$ cat src/rtl/seg7_pkg.sv
// Shared constants for the seven-segment scan driver.
// Segment vectors are ordered {g,f,e,d,c,b,a}; a 0 bit lights the segment
// (common-anode wiring).
package seg7_pkg;

  typedef logic [6:0] seg7_t;

  localparam seg7_t SEG7_BLANK = 7'h7F;

  localparam seg7_t SEG7_HEX_0 = 7'b1000000;
  localparam seg7_t SEG7_HEX_1 = 7'b1111001;
  localparam seg7_t SEG7_HEX_2 = 7'b0100100;
  localparam seg7_t SEG7_HEX_3 = 7'b0110000;
  localparam seg7_t SEG7_HEX_4 = 7'b0011001;
  localparam seg7_t SEG7_HEX_5 = 7'b0010010;
  localparam seg7_t SEG7_HEX_6 = 7'b0000010;
  localparam seg7_t SEG7_HEX_7 = 7'b1111000;
  localparam seg7_t SEG7_HEX_8 = 7'b0000000;
  localparam seg7_t SEG7_HEX_9 = 7'b0010000;
  localparam seg7_t SEG7_HEX_A = 7'b0001000;
  localparam seg7_t SEG7_HEX_B = 7'b0000011;
  localparam seg7_t SEG7_HEX_C = 7'b1000110;
  localparam seg7_t SEG7_HEX_D = 7'b0100001;
  localparam seg7_t SEG7_HEX_E = 7'b0000110;
  localparam seg7_t SEG7_HEX_F = 7'b0001110;

endpackage

$ cat src/rtl/hex_to_seg7.sv
// Combinational hex nibble to active-low gfedcba segment decoder.
module hex_to_seg7
  import seg7_pkg::*;
(
  input  logic [3:0] hex,
  output logic [6:0] seg
);

  // Look up the segment pattern for the nibble; unknown codes go dark.
  always_comb begin
    seg = SEG7_BLANK;
    case (hex)
      4'h0:    seg = SEG7_HEX_0;
      4'h1:    seg = SEG7_HEX_1;
      4'h2:    seg = SEG7_HEX_2;
      4'h3:    seg = SEG7_HEX_3;
      4'h4:    seg = SEG7_HEX_4;
      4'h5:    seg = SEG7_HEX_5;
      4'h6:    seg = SEG7_HEX_6;
      4'h7:    seg = SEG7_HEX_7;
      4'h8:    seg = SEG7_HEX_8;
      4'h9:    seg = SEG7_HEX_9;
      4'hA:    seg = SEG7_HEX_A;
      4'hB:    seg = SEG7_HEX_B;
      4'hC:    seg = SEG7_HEX_C;
      4'hD:    seg = SEG7_HEX_D;
      4'hE:    seg = SEG7_HEX_E;
      4'hF:    seg = SEG7_HEX_F;
      default: seg = SEG7_BLANK;
    endcase
  end

endmodule

$ cat src/rtl/seg7_scan_display.sv
// Time-multiplexed common-anode seven-segment driver with per-digit blank,
// blink and decimal point, global PWM brightness and frame-aligned shadow
// updates. All pins are registered, so they show the previous cycle's scan
// position.
module seg7_scan_display
  import seg7_pkg::*;
#(
  parameter int NUM_DIGITS = 4,
  parameter int DIV_BITS   = 16,
  parameter int BLINK_BITS = 6
) (
  input  logic                    MCLK,
  input  logic                    reset,
  input  logic [4*NUM_DIGITS-1:0] digits,
  input  logic [NUM_DIGITS-1:0]   dp_in,
  input  logic [NUM_DIGITS-1:0]   blank,
  input  logic [NUM_DIGITS-1:0]   blink,
  input  logic [3:0]              brightness,
  input  logic                    update,
  output logic [6:0]              seg,
  output logic [NUM_DIGITS-1:0]   an,
  output logic                    dp,
  output logic                    busy,
  output logic                    frame_start
);

  localparam int IDX_W = (NUM_DIGITS > 1) ? $clog2(NUM_DIGITS) : 1;
  localparam logic [IDX_W-1:0]      IDX_LAST  = IDX_W'(NUM_DIGITS - 1);
  localparam logic [IDX_W-1:0]      IDX_ZERO  = {IDX_W{1'b0}};
  localparam logic [IDX_W-1:0]      IDX_ONE   = IDX_W'(1'b1);
  localparam logic [DIV_BITS-1:0]   PRE_LAST  = {DIV_BITS{1'b1}};
  localparam logic [DIV_BITS-1:0]   PRE_ZERO  = {DIV_BITS{1'b0}};
  localparam logic [DIV_BITS-1:0]   PRE_ONE   = DIV_BITS'(1'b1);
  localparam logic [BLINK_BITS-1:0] FCNT_ZERO = {BLINK_BITS{1'b0}};
  localparam logic [BLINK_BITS-1:0] FCNT_ONE  = BLINK_BITS'(1'b1);
  localparam logic [NUM_DIGITS-1:0] ALL_ONES  = {NUM_DIGITS{1'b1}};
  localparam logic [NUM_DIGITS-1:0] ALL_ZEROS = {NUM_DIGITS{1'b0}};

  // Scan position
  logic [DIV_BITS-1:0]   pre_r;
  logic [IDX_W-1:0]      idx_r;
  logic [BLINK_BITS-1:0] fcnt_r;

  // Active (displayed) and pending (shadow) display state
  logic [4*NUM_DIGITS-1:0] act_digits_r, pend_digits_r;
  logic [NUM_DIGITS-1:0]   act_dp_r, pend_dp_r;
  logic [NUM_DIGITS-1:0]   act_blank_r, pend_blank_r;
  logic [NUM_DIGITS-1:0]   act_blink_r, pend_blink_r;
  logic                    busy_r;

  // Output registers
  logic [6:0]            seg_r;
  logic [NUM_DIGITS-1:0] an_r;
  logic                  dp_r;
  logic                  frame_start_r;

  // Combinational view of the current scan slot
  logic                  slot_end_s;
  logic                  frame_end_s;
  logic [3:0]            phase_s;
  logic                  blink_off_s;
  logic [3:0]            nibble_s;
  logic                  dp_sel_s;
  logic                  blank_sel_s;
  logic                  blink_sel_s;
  logic [NUM_DIGITS-1:0] an_sel_s;
  logic                  on_s;
  logic [6:0]            seg_dec_s;

  assign slot_end_s  = (pre_r == PRE_LAST);
  assign frame_end_s = slot_end_s && (idx_r == IDX_LAST);
  assign phase_s     = pre_r[DIV_BITS-1 -: 4];
  assign blink_off_s = fcnt_r[BLINK_BITS-1];

  // Select the active attributes of the digit currently being scanned.
  always_comb begin
    nibble_s    = 4'h0;
    dp_sel_s    = 1'b0;
    blank_sel_s = 1'b1;
    blink_sel_s = 1'b0;
    an_sel_s    = ALL_ONES;
    for (int i = 0; i < NUM_DIGITS; i++) begin
      if (idx_r == IDX_W'(i)) begin
        nibble_s    = act_digits_r[4*i +: 4];
        dp_sel_s    = act_dp_r[i];
        blank_sel_s = act_blank_r[i];
        blink_sel_s = act_blink_r[i];
        an_sel_s[i] = 1'b0;
      end else begin
        an_sel_s[i] = 1'b1;
      end
    end
  end

  assign on_s = !blank_sel_s && !(blink_sel_s && blink_off_s) &&
                (phase_s <= brightness);

  hex_to_seg7 u_dec (
    .hex (nibble_s),
    .seg (seg_dec_s)
  );

  // Advance prescaler, digit index and frame counter.
  always_ff @(posedge MCLK) begin
    if (!reset) begin
      pre_r  <= PRE_ZERO;
      idx_r  <= IDX_ZERO;
      fcnt_r <= FCNT_ZERO;
    end else begin
      pre_r <= pre_r + PRE_ONE;
      if (frame_end_s) begin
        idx_r  <= IDX_ZERO;
        fcnt_r <= fcnt_r + FCNT_ONE;
      end else if (slot_end_s) begin
        idx_r  <= idx_r + IDX_ONE;
        fcnt_r <= fcnt_r;
      end else begin
        idx_r  <= idx_r;
        fcnt_r <= fcnt_r;
      end
    end
  end

  // Capture updates into the shadow and swap them in only at a frame edge,
  // so a frame never mixes old and new digits.
  always_ff @(posedge MCLK) begin
    if (!reset) begin
      act_digits_r  <= {(4*NUM_DIGITS){1'b0}};
      act_dp_r      <= ALL_ZEROS;
      act_blank_r   <= ALL_ONES;
      act_blink_r   <= ALL_ZEROS;
      pend_digits_r <= {(4*NUM_DIGITS){1'b0}};
      pend_dp_r     <= ALL_ZEROS;
      pend_blank_r  <= ALL_ONES;
      pend_blink_r  <= ALL_ZEROS;
      busy_r        <= 1'b0;
    end else if (frame_end_s) begin
      // A strobe on the boundary itself wins over any older pending value.
      if (update) begin
        act_digits_r <= digits;
        act_dp_r     <= dp_in;
        act_blank_r  <= blank;
        act_blink_r  <= blink;
      end else if (busy_r) begin
        act_digits_r <= pend_digits_r;
        act_dp_r     <= pend_dp_r;
        act_blank_r  <= pend_blank_r;
        act_blink_r  <= pend_blink_r;
      end else begin
        act_digits_r <= act_digits_r;
        act_dp_r     <= act_dp_r;
        act_blank_r  <= act_blank_r;
        act_blink_r  <= act_blink_r;
      end
      busy_r <= 1'b0;
    end else if (update) begin
      pend_digits_r <= digits;
      pend_dp_r     <= dp_in;
      pend_blank_r  <= blank;
      pend_blink_r  <= blink;
      busy_r        <= 1'b1;
    end else begin
      busy_r <= busy_r;
    end
  end

  // Register the pins; a disabled slot drives everything dark.
  always_ff @(posedge MCLK) begin
    if (!reset) begin
      seg_r         <= SEG7_BLANK;
      an_r          <= ALL_ONES;
      dp_r          <= 1'b1;
      frame_start_r <= 1'b0;
    end else begin
      seg_r         <= on_s ? seg_dec_s : SEG7_BLANK;
      an_r          <= on_s ? an_sel_s : ALL_ONES;
      dp_r          <= on_s ? !dp_sel_s : 1'b1;
      frame_start_r <= (pre_r == PRE_ZERO) && (idx_r == IDX_ZERO);
    end
  end

  assign seg         = seg_r;
  assign an          = an_r;
  assign dp          = dp_r;
  assign busy        = busy_r;
  assign frame_start = frame_start_r;

endmodule

$ cat config.mk
export PLATFORM = ihp-sg13g2
export DESIGN_NAME = seg7_scan_display
export DESIGN_NICKNAME = d
export VERILOG_FILES = /design/src/rtl/seg7_pkg.sv /design/src/rtl/hex_to_seg7.sv /design/src/rtl/seg7_scan_display.sv
export SDC_FILE = /design/constraint.sdc
export NUM_CORES = 1
export LEC_CHECK = 0
export BUFFER_PORTS_ARGS = -buffer_cell sg13g2_buf_2
export CAP_MARGIN = 5
export CORE_MARGIN = 20
export CORE_UTILIZATION = 25
export DETAILED_ROUTE_END_ITERATION = 8
export SLEW_MARGIN = 20
export SYNTH_ARGS = -nofsm -noshare
export SYNTH_HDL_FRONTEND = slang
export SYNTH_SLANG_ARGS = --single-unit
$ cat constraint.sdc
create_clock -name MCLK -period 1.4 [get_ports MCLK]
set_clock_uncertainty 0.1 [all_clocks]
set_input_delay 0.14 -clock MCLK [delete_from_list [all_inputs] [get_ports MCLK]]
set_output_delay 0.14 -clock MCLK [all_outputs]
set_load 0.03 [all_outputs]
==> results of run 1 <==
==> Yosys cell counts (all sizes together) <==
master / count
nand2b: 7
a21o: 2
dfrbpq: 94
inv: 8
a22oi: 1
a21oi: 4
nand3: 43
a221oi: 2
nor2b: 37
nand2: 41
nor4: 5
and2: 10
or3: 3
mux2: 28
nor2: 57
tiehi: 1
nor3: 27
nand3b: 2
or2: 6
xnor2: 12
buf: 41
mux4: 6
and4: 3
nand4: 4
and3: 1
xor2: 9
o21ai: 43
==> worst max-delay path by stage <==
stage                                   to  slack [ns]  cells past startpoint
4_1_cts                  seg[6]$_SDFF_PN1_       0.007                      8
5_1_grt                  seg[6]$_SDFF_PN1_       -0.01                      8
6_report                 seg[6]$_SDFF_PN1_        0.05                      7
2_1_floorplan  act_blink_r[3]$_SDFFE_PN0P_        0.08                      9
3_3_place_gp             seg[4]$_SDFF_PN1_       -0.04                      6
3_5_place_dp             seg[4]$_SDFF_PN1_       -0.02                      6
==> worst max-delay path, stage by stage, from the launching register on <==
cell,delay [ns]
dfrbpq_1,0.19
buf_4,0.11
buf_4,0.12
mux4_1,0.29
buf_1,0.14
or2_1,0.13
a21o_1,0.11
nand3_1,0.04
==> through the flow <==
| stage | total power (W) | cell area [µm²] | hold slack (ns) | setup WS [ns] |
|---|---|---|---|---|
| CTS | 0.00654 | 11600 | 0.122 | 0.00679 |
| global route | 0.00668 | 11700 | 0.126 | -0.0102 |
| finish | 0.00649 | 11700 | 0.137 | 0.0507 |
| detailed placement | 0.00394 | 10300 | 0.179 | -0.0239 |
| global placement | 0.00394 | 10300 | 0.174 | -0.0353 |
| floorplan | 0.00384 | 9650 | 0.145 | 0.0849 |
==> registers in the layout (all words and copies together) (netlist names) <==
signal	cells
act_blank_r	4
act_digits_r	16
an	4
pend_digits_r	16
dp	1
pend_dp_r	4
pre_r	16
fcnt_r	6
pend_blink_r	4
idx_r	2
frame_start	1
act_dp_r	4
act_blink_r	4
busy	1
pend_blank_r	4
seg	7
==> what timing repair did <==
item / CTS / global route
gates resized for setup: 3 / 23
setup buffers: 2 / 6
endpoints found under the hold margin: 33 / 0
hold buffers: 29 / 0
pin swaps: 2 / 10
setup endpoints to repair: 31 / 54
gates cloned: 0 / 0
==> layer usage <==
metal / track usage [%] / part of all wire [%] / up-vias
Metal5: 0 / 0 / -
Metal4: 0 / 1.4 / 0
Metal3: 6.68 / 44 / 26
Metal2: 10.3 / 55 / 1682
Metal1: - / - / 2130
==> cell families after synthesis <==
kind of cell / after synthesis / synth area share [%]
AOI/OAI and AO/OA: 52 / 5.50
xor gates and xnor gates: 21 / 3.40
buffers and inverters: 49 / 5.95
DFF: 94 / 51.3
muxes: 34 / 8.21
other: 1 / 0.0809
and+or+nand+nor: 246 / 25.5
==> cell type report <==
cell class	instances	share of cell area [%]
Inverter	8	0.373
Tie cell	94	5.84
Clock buffer	17	6.42
Sequential cell	94	39.5
Clock inverter	2	0.0932
Multi-Input combinational cell	353	32.9
Timing Repair Buffer	163	14.9
==> power by group through the flow <==
stage	logic [W]	clock network (W)	registers, W
6_report	0.000325	0.00252	0.00364
5_1_grt	0.000360	0.00268	0.00364
4_1_cts	0.000323	0.00258	0.00364
3_5_place_dp	0.000272	0	0.00367
3_3_place_gp	0.000269	0	0.00367
2_1_floorplan	0.000168	0	0.00367
==> placed cells by master, fill, tap and decap left out, types with 2 or more instances in the layout <==
| master | netlist | layout |
|---|---|---|
| a21oi_1 | 4 | 4 |
| a221oi_1 | 2 | 2 |
| and2_1 | 10 | 10 |
| and4_1 | 3 | 3 |
| buf_1 | 18 | 46 |
| buf_16 | 0 | 16 |
| buf_2 | 7 | 72 |
| buf_4 | 9 | 11 |
| buf_8 | 7 | 6 |
| dfrbpq_1 | 94 | 92 |
| dfrbpq_2 | 0 | 2 |
| dlygate4sd3_1 | 0 | 29 |
| inv_1 | 8 | 10 |
| mux2_1 | 28 | 28 |
| mux4_1 | 6 | 6 |
| nand2_1 | 41 | 41 |
| nand2b_1 | 7 | 7 |
| nand3_1 | 43 | 43 |
| nand3b_1 | 2 | 2 |
| nand4_1 | 4 | 4 |
| nor2_1 | 49 | 48 |
| nor2_2 | 8 | 9 |
| nor2b_1 | 37 | 35 |
| nor2b_2 | 0 | 2 |
| nor3_1 | 6 | 6 |
| nor3_2 | 21 | 21 |
| nor4_1 | 5 | 4 |
| o21ai_1 | 43 | 43 |
| or2_1 | 6 | 6 |
| or3_1 | 3 | 3 |
| tiehi | 1 | 94 |
| xnor2_1 | 12 | 12 |
| xor2_1 | 9 | 9 |
==> results_dict.tcl, run 1 <==
set metrics [dict create \
    coreArea_um2 35000 \
    die_h_um 229 \
    slew_violations 0 \
    routed_via_density 5.25 \
    cap_violations 0 \
    dieArea_um2 52600 \
    clkSinkCount 94 \
    synth_cell_type_count 33 \
    antennaDiodeCount 0 \
    drtIter0Drc 145 \
    tns_ns 0 \
    grt.total_usage_pct 4.16 \
    num_rows 49 \
    p_sw_w 0.000986 \
    final_cells 731 \
    syn_area_per_cell_um2 18.0 \
    ys_seq_area_share_pct 51.3 \
    routed_wl_mm 15.6 \
    grt_max_degree 17 \
    startpoint "idx_r[0]$_SDFFE_PP0P_" \
    p_leak_nw 1530 \
    power_frac_comb_pct 5.0 \
    ff2ff_path_depth 7 \
    initial_core_util_pct 25.6 \
    r2r-start "idx_r[0]$_SDFFE_PP0P_" \
    violations "max-fanout violations" \
    drv_fanout 1 \
    rsz0062_at_grt "yes" \
    min-delay-start "update" \
    seq_area_um2 4610 \
    fin_crit_ns 1.35 \
    fin_nets 766 \
    vias 3838 \
    synth_warnings 1 \
    antenna_left 0 \
    grt_pass1_wl_mm 24.7 \
    cp.required_ns 1.48 \
    worstMarginPinSlew_ns 0.248 \
    drtPass1Iterations 4 \
    crit_path_start_kind "flip-flop" \
    num_tap_cells 0 \
    wire_per_inst_um 21.3 \
    whs_endpoint "busy$_SDFFE_PP0P_" \
    crit_type "flip-flop to flip-flop" \
    drc_errors 0 \
    layout_worst_path_cycle_share_pct 96.4 \
    dp.cells 675 \
    yosys.area.top_type "dfrbpq_1" \
    synth_top_cell_area_share_pct 51.3 \
    intPower_w 0.00550 \
    netlist_top_cells_area "dfrbpq_1 (51%), mux2_1 (5.7%), nand3_1 (4.3%), o21ai_1 (4.3%), nor2_1 (4.0%)" \
    cts-buffers-inserted 17 \
    area_growth_pct 30.2 \
    clk_latency_ns 0.30 \
    seq_power_share_pct 56.1 \
    io_pins 49 \
    r2r-end "seg[6]$_SDFF_PN1_" \
    reg2reg_slack_ns 0.05 \
    timing.fmax_ghz 0.741 \
    clock_path_buffers 2 \
    cts_root_buf "buf_8" \
    hpwl_mm 12.2 \
    port-buffer-count 48 \
    syn_inst 497 \
    ir_drop_uv 7930 \
    setup_viol 0 \
    status "finished, violations left" \
    cts_tree "built" \
    grt_pass1_vias 4112 \
    final_util_pct 33.3 \
    wl_metal2_mm 8.55 \
    cellPowerDensity_nw_per_um2 556 \
    drive_gt1_share_pct 19.3 \
    worst_setup_path_end_kind "flip-flop" \
    hold_depth 3 \
    routed-wl-metal3_mm 6.83 \
    cts_max_level 4 \
    synth.cell_area_um2 8970 \
    fillCellCount 2266 \
    finalHoldViolations 0 \
    hp-class "input port to flip-flop" \
    die_w_um 229 \
    antenna_found_initial 0 \
    clk_pin_slew_worst_paths_ns 0.03 \
    ys_ff_latch 94 \
    sw_frac_of_total_pct 15.2 \
    relSlewSlack_pct 90.1 \
    wl_metal4_um 211 \
    grt_overflow 0 \
    pwr-share-clk_pct 38.9 \
    multi_input_area_um2 3850 \
    gp_congestion 0.477 \
    cp.arrival_ns 1.43 \
    critPathMaxFanout 6 \
]
Note: power is estimated with default switching activity, not from simulation.
==> run 2, diff against run 1 <==
==> constraint.sdc (replaced) <==
create_clock -name MCLK -period 1.1 [get_ports MCLK]
set_clock_uncertainty 0.1 [all_clocks]
set_input_delay 0.11 -clock MCLK [delete_from_list [all_inputs] [get_ports MCLK]]
set_output_delay 0.11 -clock MCLK [all_outputs]
set_load 0.03 [all_outputs]
==> run 2 against run 1 <==
Effect of this change: the flow finishes with violations (max-fanout violations, negative setup slack); power up 28%; core utilization up 2.1 points; cell count up 5.1%; largest cell class unchanged; maximum frequency down 2.3%; worst hold slack worse by 0.088 ns; combinational power up 42%; global-route usage up 0.17 points; non-clock buffer count up 37; sequential power up 27%; count of clock-buffer cells in the layout unchanged; die area unchanged.
==> results_dict.tcl, run 2 (synthesized netlist as in run 1, its figures left out) <==
set metrics [dict create \
    grt_pass1_wl_mm 25.7 \
    fin_nets 803 \
    p_leak_nw 1490 \
    cts-buffers-inserted 17 \
    grt_overflow 0 \
    cts_tree "built" \
    final_area_um2 12400 \
    status "finished, violations left" \
    crit_type "flip-flop to flip-flop" \
    whs_endpoint "busy$_SDFFE_PP0P_" \
    worstMarginPinSlew_ns 0.208 \
    cts_max_level 4 \
    critPathMaxFanout 8 \
    top_layer "Metal4" \
    seq_area_um2 4610 \
    ff2ff_path_depth 7 \
    die_h_um 229 \
    relSlewSlack_pct 91.7 \
    final_common_cell "tiehi" \
    clock_path_buffers 2 \
    drtIter0Drc 167 \
    cp.arrival_ns 1.44 \
    r2r-start "pre_r[2]$_SDFF_PN0_" \
    grt_max_degree 17 \
    crit_path_start_kind "flip-flop" \
    port-buffer-count 48 \
    finalHoldViolations 0 \
    io_pins 49 \
    drc_errors 0 \
    antennaDiodeCount 0 \
    timing.fmax_ghz 0.724 \
    dieArea_um2 52600 \
    setup_viol 87 \
    grt_pass1_vias 4217 \
    clkSinkCount 94 \
    wire_per_inst_um 21.8 \
    coreArea_um2 35000 \
    fillCellCount 2237 \
    slew_violations 0 \
    clk_latency_ns 0.30 \
    top_regs "act_digits_r x16, pend_digits_r x16, pre_r x16" \
    routed_via_density 5.13 \
    layout_setup_ws_ns -0.281 \
    routed-wl-metal3_mm 7.09 \
    worst_setup_path_end_kind "flip-flop" \
    vias 3938 \
    initial_core_util_pct 25.6 \
    place_ws_ns -0.268 \
    multi_input_area_um2 4010 \
    placed_cell_area_um2 10600 \
    layout_worst_path_cycle_share_pct 126 \
    routed_wl_mm 16.7 \
    cellPowerDensity_nw_per_um2 668 \
    num_rows 49 \
    hp-class "input port to flip-flop" \
    num_tap_cells 0 \
    r2r-end "pend_digits_r[2]$_SDFFE_PN0P_" \
    gp_congestion 0.476 \
    cts_root_buf "buf_8" \
    wl_metal2_mm 9.45 \
    cp.required_ns 1.16 \
    grt.total_usage_pct 4.33 \
    area_growth_pct 38.5 \
    fin_crit_ns 1.38 \
    wl_metal4_um 191 \
    drtPass1Iterations 4 \
    final_util_pct 35.5 \
    antenna_found_initial 0 \
    min-delay-start "update" \
    die_w_um 229 \
    cap_violations 0 \
    drv_fanout 1 \
    reg2reg_slack_ns -0.28 \
    violations "max-fanout violations, negative setup slack" \
    hold_depth 3 \
    rsz0062_at_grt "yes" \
    fin_hold_ws_ns 0.0487 \
    antenna_left 0 \
    ir_drop_uv 14400 \
    drive_gt1_share_pct 24.7 \
    tns_ns -14.73 \
    clk_pin_slew_worst_paths_ns 0.03 \
    hpwl_mm 12.7 \
    layout_common_cells "tiehi (94), dfrbpq_1 (92), buf_2 (74), buf_1 (70)" \
]
## run 2: cell types whose count changed in the layout (fill, tap and decap cells not counted), sizes merged
| cell | previous run | this run |
|---|---|---|
| buf | 151 | 188 |
## run 2: per-layer routing
layer,GRT usage [%],up-vias
Metal1,-,2210
Metal2,10.9,1698
Metal3,6.80,30
Metal4,0.0168,0
Metal5,0,-
## run 2: layout make-up
type	instances	share of cell area [%]
sequential	94	37.1
multi-input combinational	353	32.3
timing repair buffer	200	18.7
clock buffer	17	6.03
tie	94	5.49
inverter	8	0.351
clock inverter	2	0.0877
## run 2: how the worst max path moves through the flow
stage	from	end	slack, ns	cells past startpoint
final	pre_r[2]$_SDFF_PN0_	pend_digits_r[2]$_SDFFE_PN0P_	-0.28	7
after floorplan	idx_r[1]$_SDFFE_PP0P_	act_blink_r[3]$_SDFFE_PN0P_	-0.18	9
after global routing	pre_r[2]$_SDFF_PN0_	pend_digits_r[2]$_SDFFE_PN0P_	-0.35	7
after CTS	pre_r[14]$_SDFF_PN0_	act_digits_r[0]$_SDFFE_PN0P_	-0.21	7
after global placement	idx_r[0]$_SDFFE_PP0P_	seg[5]$_SDFF_PN1_	-0.24	6
after detailed placement	idx_r[0]$_SDFFE_PP0P_	seg[6]$_SDFF_PN1_	-0.27	6
## run 2: what timing repair did
action / in CTS / in global routing
gates cloned: 0 / 0
endpoints found under the setup margin: 88 / 88
setup buffers: 12 / 10
endpoints found under the hold margin: 30 / 0
gates resized for setup: 26 / 27
hold buffers: 29 / 0
pin swaps: 33 / 29
## run 2: report_power, final
group / internal (W) / total (W) / switching, W
Combinational: 0.000246 / 0.000462 / 0.000216
Clock: 0.00218 / 0.00320 / 0.00102
Sequential: 0.00461 / 0.00463 / 0.0000216
## run 2: metrics by stage
| stage | power, W | instances |
|---|---|---|
| finish | 0.00829 | 768 |
| global route | 0.00854 | 768 |
| CTS | 0.00835 | 759 |
| detailed placement | 0.00502 | 701 |
| global placement | 0.00502 | 700 |
| floorplan | 0.00489 | 590 |
## run 2: critical path: stages (launching register included)
cell	delay [ns]
dfrbpq_2	0.19
nand4_1	0.16
nor3_2	0.20
a21o_2	0.22
buf_16	0.11
buf_16	0.07
nand3_1	0.11
o21ai_1	0.07
==> run 3, diff against run 2 <==
--- a/config.mk
+++ b/config.mk
@@ -6,11 +6,12 @@
 export NUM_CORES = 1
 export LEC_CHECK = 0
 export BUFFER_PORTS_ARGS = -buffer_cell sg13g2_buf_2
-export CAP_MARGIN = 5
+export CAP_MARGIN = 40
 export CORE_MARGIN = 20
 export CORE_UTILIZATION = 25
 export DETAILED_ROUTE_END_ITERATION = 8
 export SLEW_MARGIN = 20
 export SYNTH_ARGS = -nofsm -noshare
 export SYNTH_HDL_FRONTEND = slang
+export SYNTH_HIERARCHICAL = 1
 export SYNTH_SLANG_ARGS = --single-unit
==> constraint.sdc (replaced) <==
create_clock -name MCLK -period 1.1 [get_ports MCLK]
set_clock_uncertainty 0.1 [all_clocks]
set_input_delay 0.055 -clock MCLK [delete_from_list [all_inputs] [get_ports MCLK]]
set_output_delay 0.055 -clock MCLK [all_outputs]
set_load 0.03 [all_outputs]
==> run 3 against run 2 <==
Effect of this change: the flow still finishes with violations (max-fanout violations, negative setup slack); non-clock buffer count rose by 11; power rose by 0.89%; first-iteration DRC count fell by 40%; combinational power rose by 11%; area after synthesis rose by 9.0%; worst setup slack improved by 0.0075 ns; synthesized cell count rose by 12%; flip-flop and latch count did not move; via count rose by 7.7%; sequential share of layout area fell by 2.3 points; sequential power barely moved.
==> results_dict.tcl, run 3 <==
set metrics [dict create \
    status "finished, violations left" \
    violations "max-fanout violations, negative setup slack" \
    synth_warnings 4 \
    grt_pass1_wl_mm 27.6 \
    min-delay-start "reset" \
    routed_wl_mm 18.0 \
    gp_congestion 0.504 \
    slew_violations 0 \
    relSlewSlack_pct 92.1 \
    layout_worst_path_cycle_share_pct 125 \
    max_stage_delay_ns 0.23 \
    multi_input_area_um2 4570 \
    initial_core_util_pct 25.7 \
    num_tap_cells 0 \
    slowest_stage "or3_1" \
    layout_setup_ws_ns -0.273 \
    coreArea_um2 38000 \
    drtIter0Drc 101 \
    antenna_left 0 \
    cp.required_ns 1.18 \
    port-buffer-count 48 \
    final_common_cell "tiehi" \
    grt_max_degree 17 \
    synth_top_cells_by_count "dfrbpq_1 (94), and2_1 (86), mux2_1 (64), nand2b_1 (46), nand2_1 (40)" \
    cp.arrival_ns 1.45 \
    cts-buffers-inserted 17 \
    crit_type "flip-flop to flip-flop" \
    worstMarginPinSlew_ns 0.199 \
    grt_overflow 0 \
    p_leak_nw 1640 \
    routed_via_density 5.11 \
    finalHoldViolations 0 \
    startpoint "pre_r[1]$_SDFF_PN0_" \
    fillCellCount 2443 \
    critPathMaxFanout 5 \
    dieArea_um2 56500 \
    syn_area_per_cell_um2 17.6 \
    drtPass1Iterations 4 \
    cap_violations 0 \
    clkSinkCount 94 \
    syn_inst 556 \
    vias 4240 \
    num_rows 51 \
    drive_gt1_share_pct 18.3 \
    synth_top_cell_area_share_pct 47.1 \
    r2r-start "pre_r[1]$_SDFF_PN0_" \
    top_regs "act_digits_r x16, pend_digits_r x16, pre_r x16" \
    die_w_um 238 \
    path_buf_inv 3 \
    placed_cell_area_um2 11400 \
    io_pins 49 \
    grt.total_usage_pct 4.19 \
    seq_area_um2 4610 \
    crit_path_start_kind "flip-flop" \
    clock_path_buffers 2 \
    yosys.area.top_type "dfrbpq_1" \
    fin_nets 864 \
    die_h_um 238 \
    area_growth_pct 35.5 \
    ys.flop_type "dfrbpq_1" \
    rsz0062_at_grt "yes" \
    worst_setup_path_end_kind "flip-flop" \
    hpwl_mm 13.7 \
    tns_ns -18.00 \
    ys_ff_latch 94 \
    cp_top_family "simple AND/OR/NAND/NOR gates" \
    yosys.cell_count.top_type "dfrbpq_1" \
    netlist_top_cells_area "dfrbpq_1 (47%), mux2_1 (12%), and2_1 (8.0%), nand2b_1 (4.3%), a21oi_1 (3.2%)" \
    drc_errors 0 \
    antennaDiodeCount 0 \
    fin_crit_ns 1.37 \
    cts_tree "built" \
    synth_cell_type_count 34 \
    crit_chain "nand4_1 -> or3_1 -> buf_2 -> buf_8 -> buf_1 -> nor4_2 -> mux2_1" \
    wire_per_inst_um 21.7 \
    synth.cell_area_um2 9770 \
    drv_fanout 1 \
    ir_drop_uv 8660 \
    cts_max_level 4 \
    cts_root_buf "buf_8" \
    cellPowerDensity_nw_per_um2 632 \
    ys_seq_area_share_pct 47.1 \
    hp-class "input port to flip-flop" \
    layout_common_cells "tiehi (94), dfrbpq_1 (93), and2_1 (86), buf_2 (77), buf_1 (74)" \
    final_area_um2 13200 \
    setup_viol 82 \
    antenna_found_initial 0 \
    timing.fmax_ghz 0.728 \
    clk_latency_ns 0.30 \
    clk_pin_slew_worst_paths_ns 0.03 \
    grt_pass1_vias 4434 \
]
-- run 3: final cells by class --
cell class / count / area share (%)
Timing Repair Buffer: 211 / 19.1
Sequential cell: 94 / 34.8
Inverter: 15 / 0.712
Tie cell: 94 / 5.15
Clock buffer: 17 / 5.66
Multi-Input combinational cell: 396 / 34.5
Clock inverter: 2 / 0.0822
-- run 3: worst reg2reg max path, stage delays in order, from the launching register on --
cell	delay (ns)
dfrbpq_1	0.19
nand4_1	0.14
or3_1	0.23
buf_2	0.11
buf_8	0.09
buf_1	0.07
nor4_2	0.12
mux2_1	0.21
-- run 3: final timing paths --
kind                                          endpoint  slack (ns)  depth (start not counted)
worst max-delay path            fcnt_r[5]$_SDFFE_PN0P_       -0.27                          7
worst min-delay path               pre_r[0]$_SDFF_PN0_        0.03                          4
worst max register to register  fcnt_r[5]$_SDFFE_PN0P_       -0.27                          7
worst min register to register  fcnt_r[0]$_SDFFE_PN0P_        0.24                          2
-- run 3: power by group --
part | total (W) | internal (W) | switching (W)
logic | 0.000514 | 0.000283 | 0.000231
clock network | 0.00321 | 0.00218 | 0.00103
registers | 0.00464 | 0.00461 | 0.0000216
total | 0.00837 | 0.00708 | 0.00128
-- run 3: logic make-up (layout without fill, tap and decap cells) --
group	after synthesis	after routing	share of synthesized area, %
AOI/OAI and AO/OA	49	49	4.68
xor gates and xnor gates	10	10	1.49
buffers and inverters	65	245	7.48
DFF	94	94	47.1
muxes	71	71	14.6
other	1	94	0.0743
and+or+nand+nor	266	266	24.6
-- run 3: routing by layer --
layer   part of all wire, %  global-route usage [%]  vias up  wire [µm]
Metal5                    0                       0        -          0
Metal4                  1.2                  0.0305        0        210
Metal3                   45                    7.11       39       8050
Metal2                   54                    9.92     1802       9730
Metal1                    -                       -     2399          -
-- run 3: timing repair --
| action | CTS | global route |
|---|---|---|
| endpoints found under the hold margin | 57 | 0 |
| pin swaps | 18 | 32 |
| setup buffers | 12 | 14 |
| endpoints found under the setup margin | 85 | 89 |
| resized for setup | 26 | 38 |
| hold buffers | 29 | 0 |
-- run 3: stage by stage --
| step | hold WS (ns) | util, % | std cells | setup slack (ns) | power (W) |
|---|---|---|---|---|---|
| final | 0.0297 | 34.8 | 829 | -0.273 | 0.00837 |
| after global routing | 0.0404 | 34.8 | 829 | -0.350 | 0.00860 |
| after CTS | 0.00352 | 34.0 | 821 | -0.234 | 0.00842 |
| after detailed placement | 0.211 | 30.0 | 763 | -0.295 | 0.00510 |
| after global placement | 0.211 | 30.0 | 763 | -0.256 | 0.00510 |
| after floorplan | 0.0887 | - | 649 | -0.280 | 0.00496 |
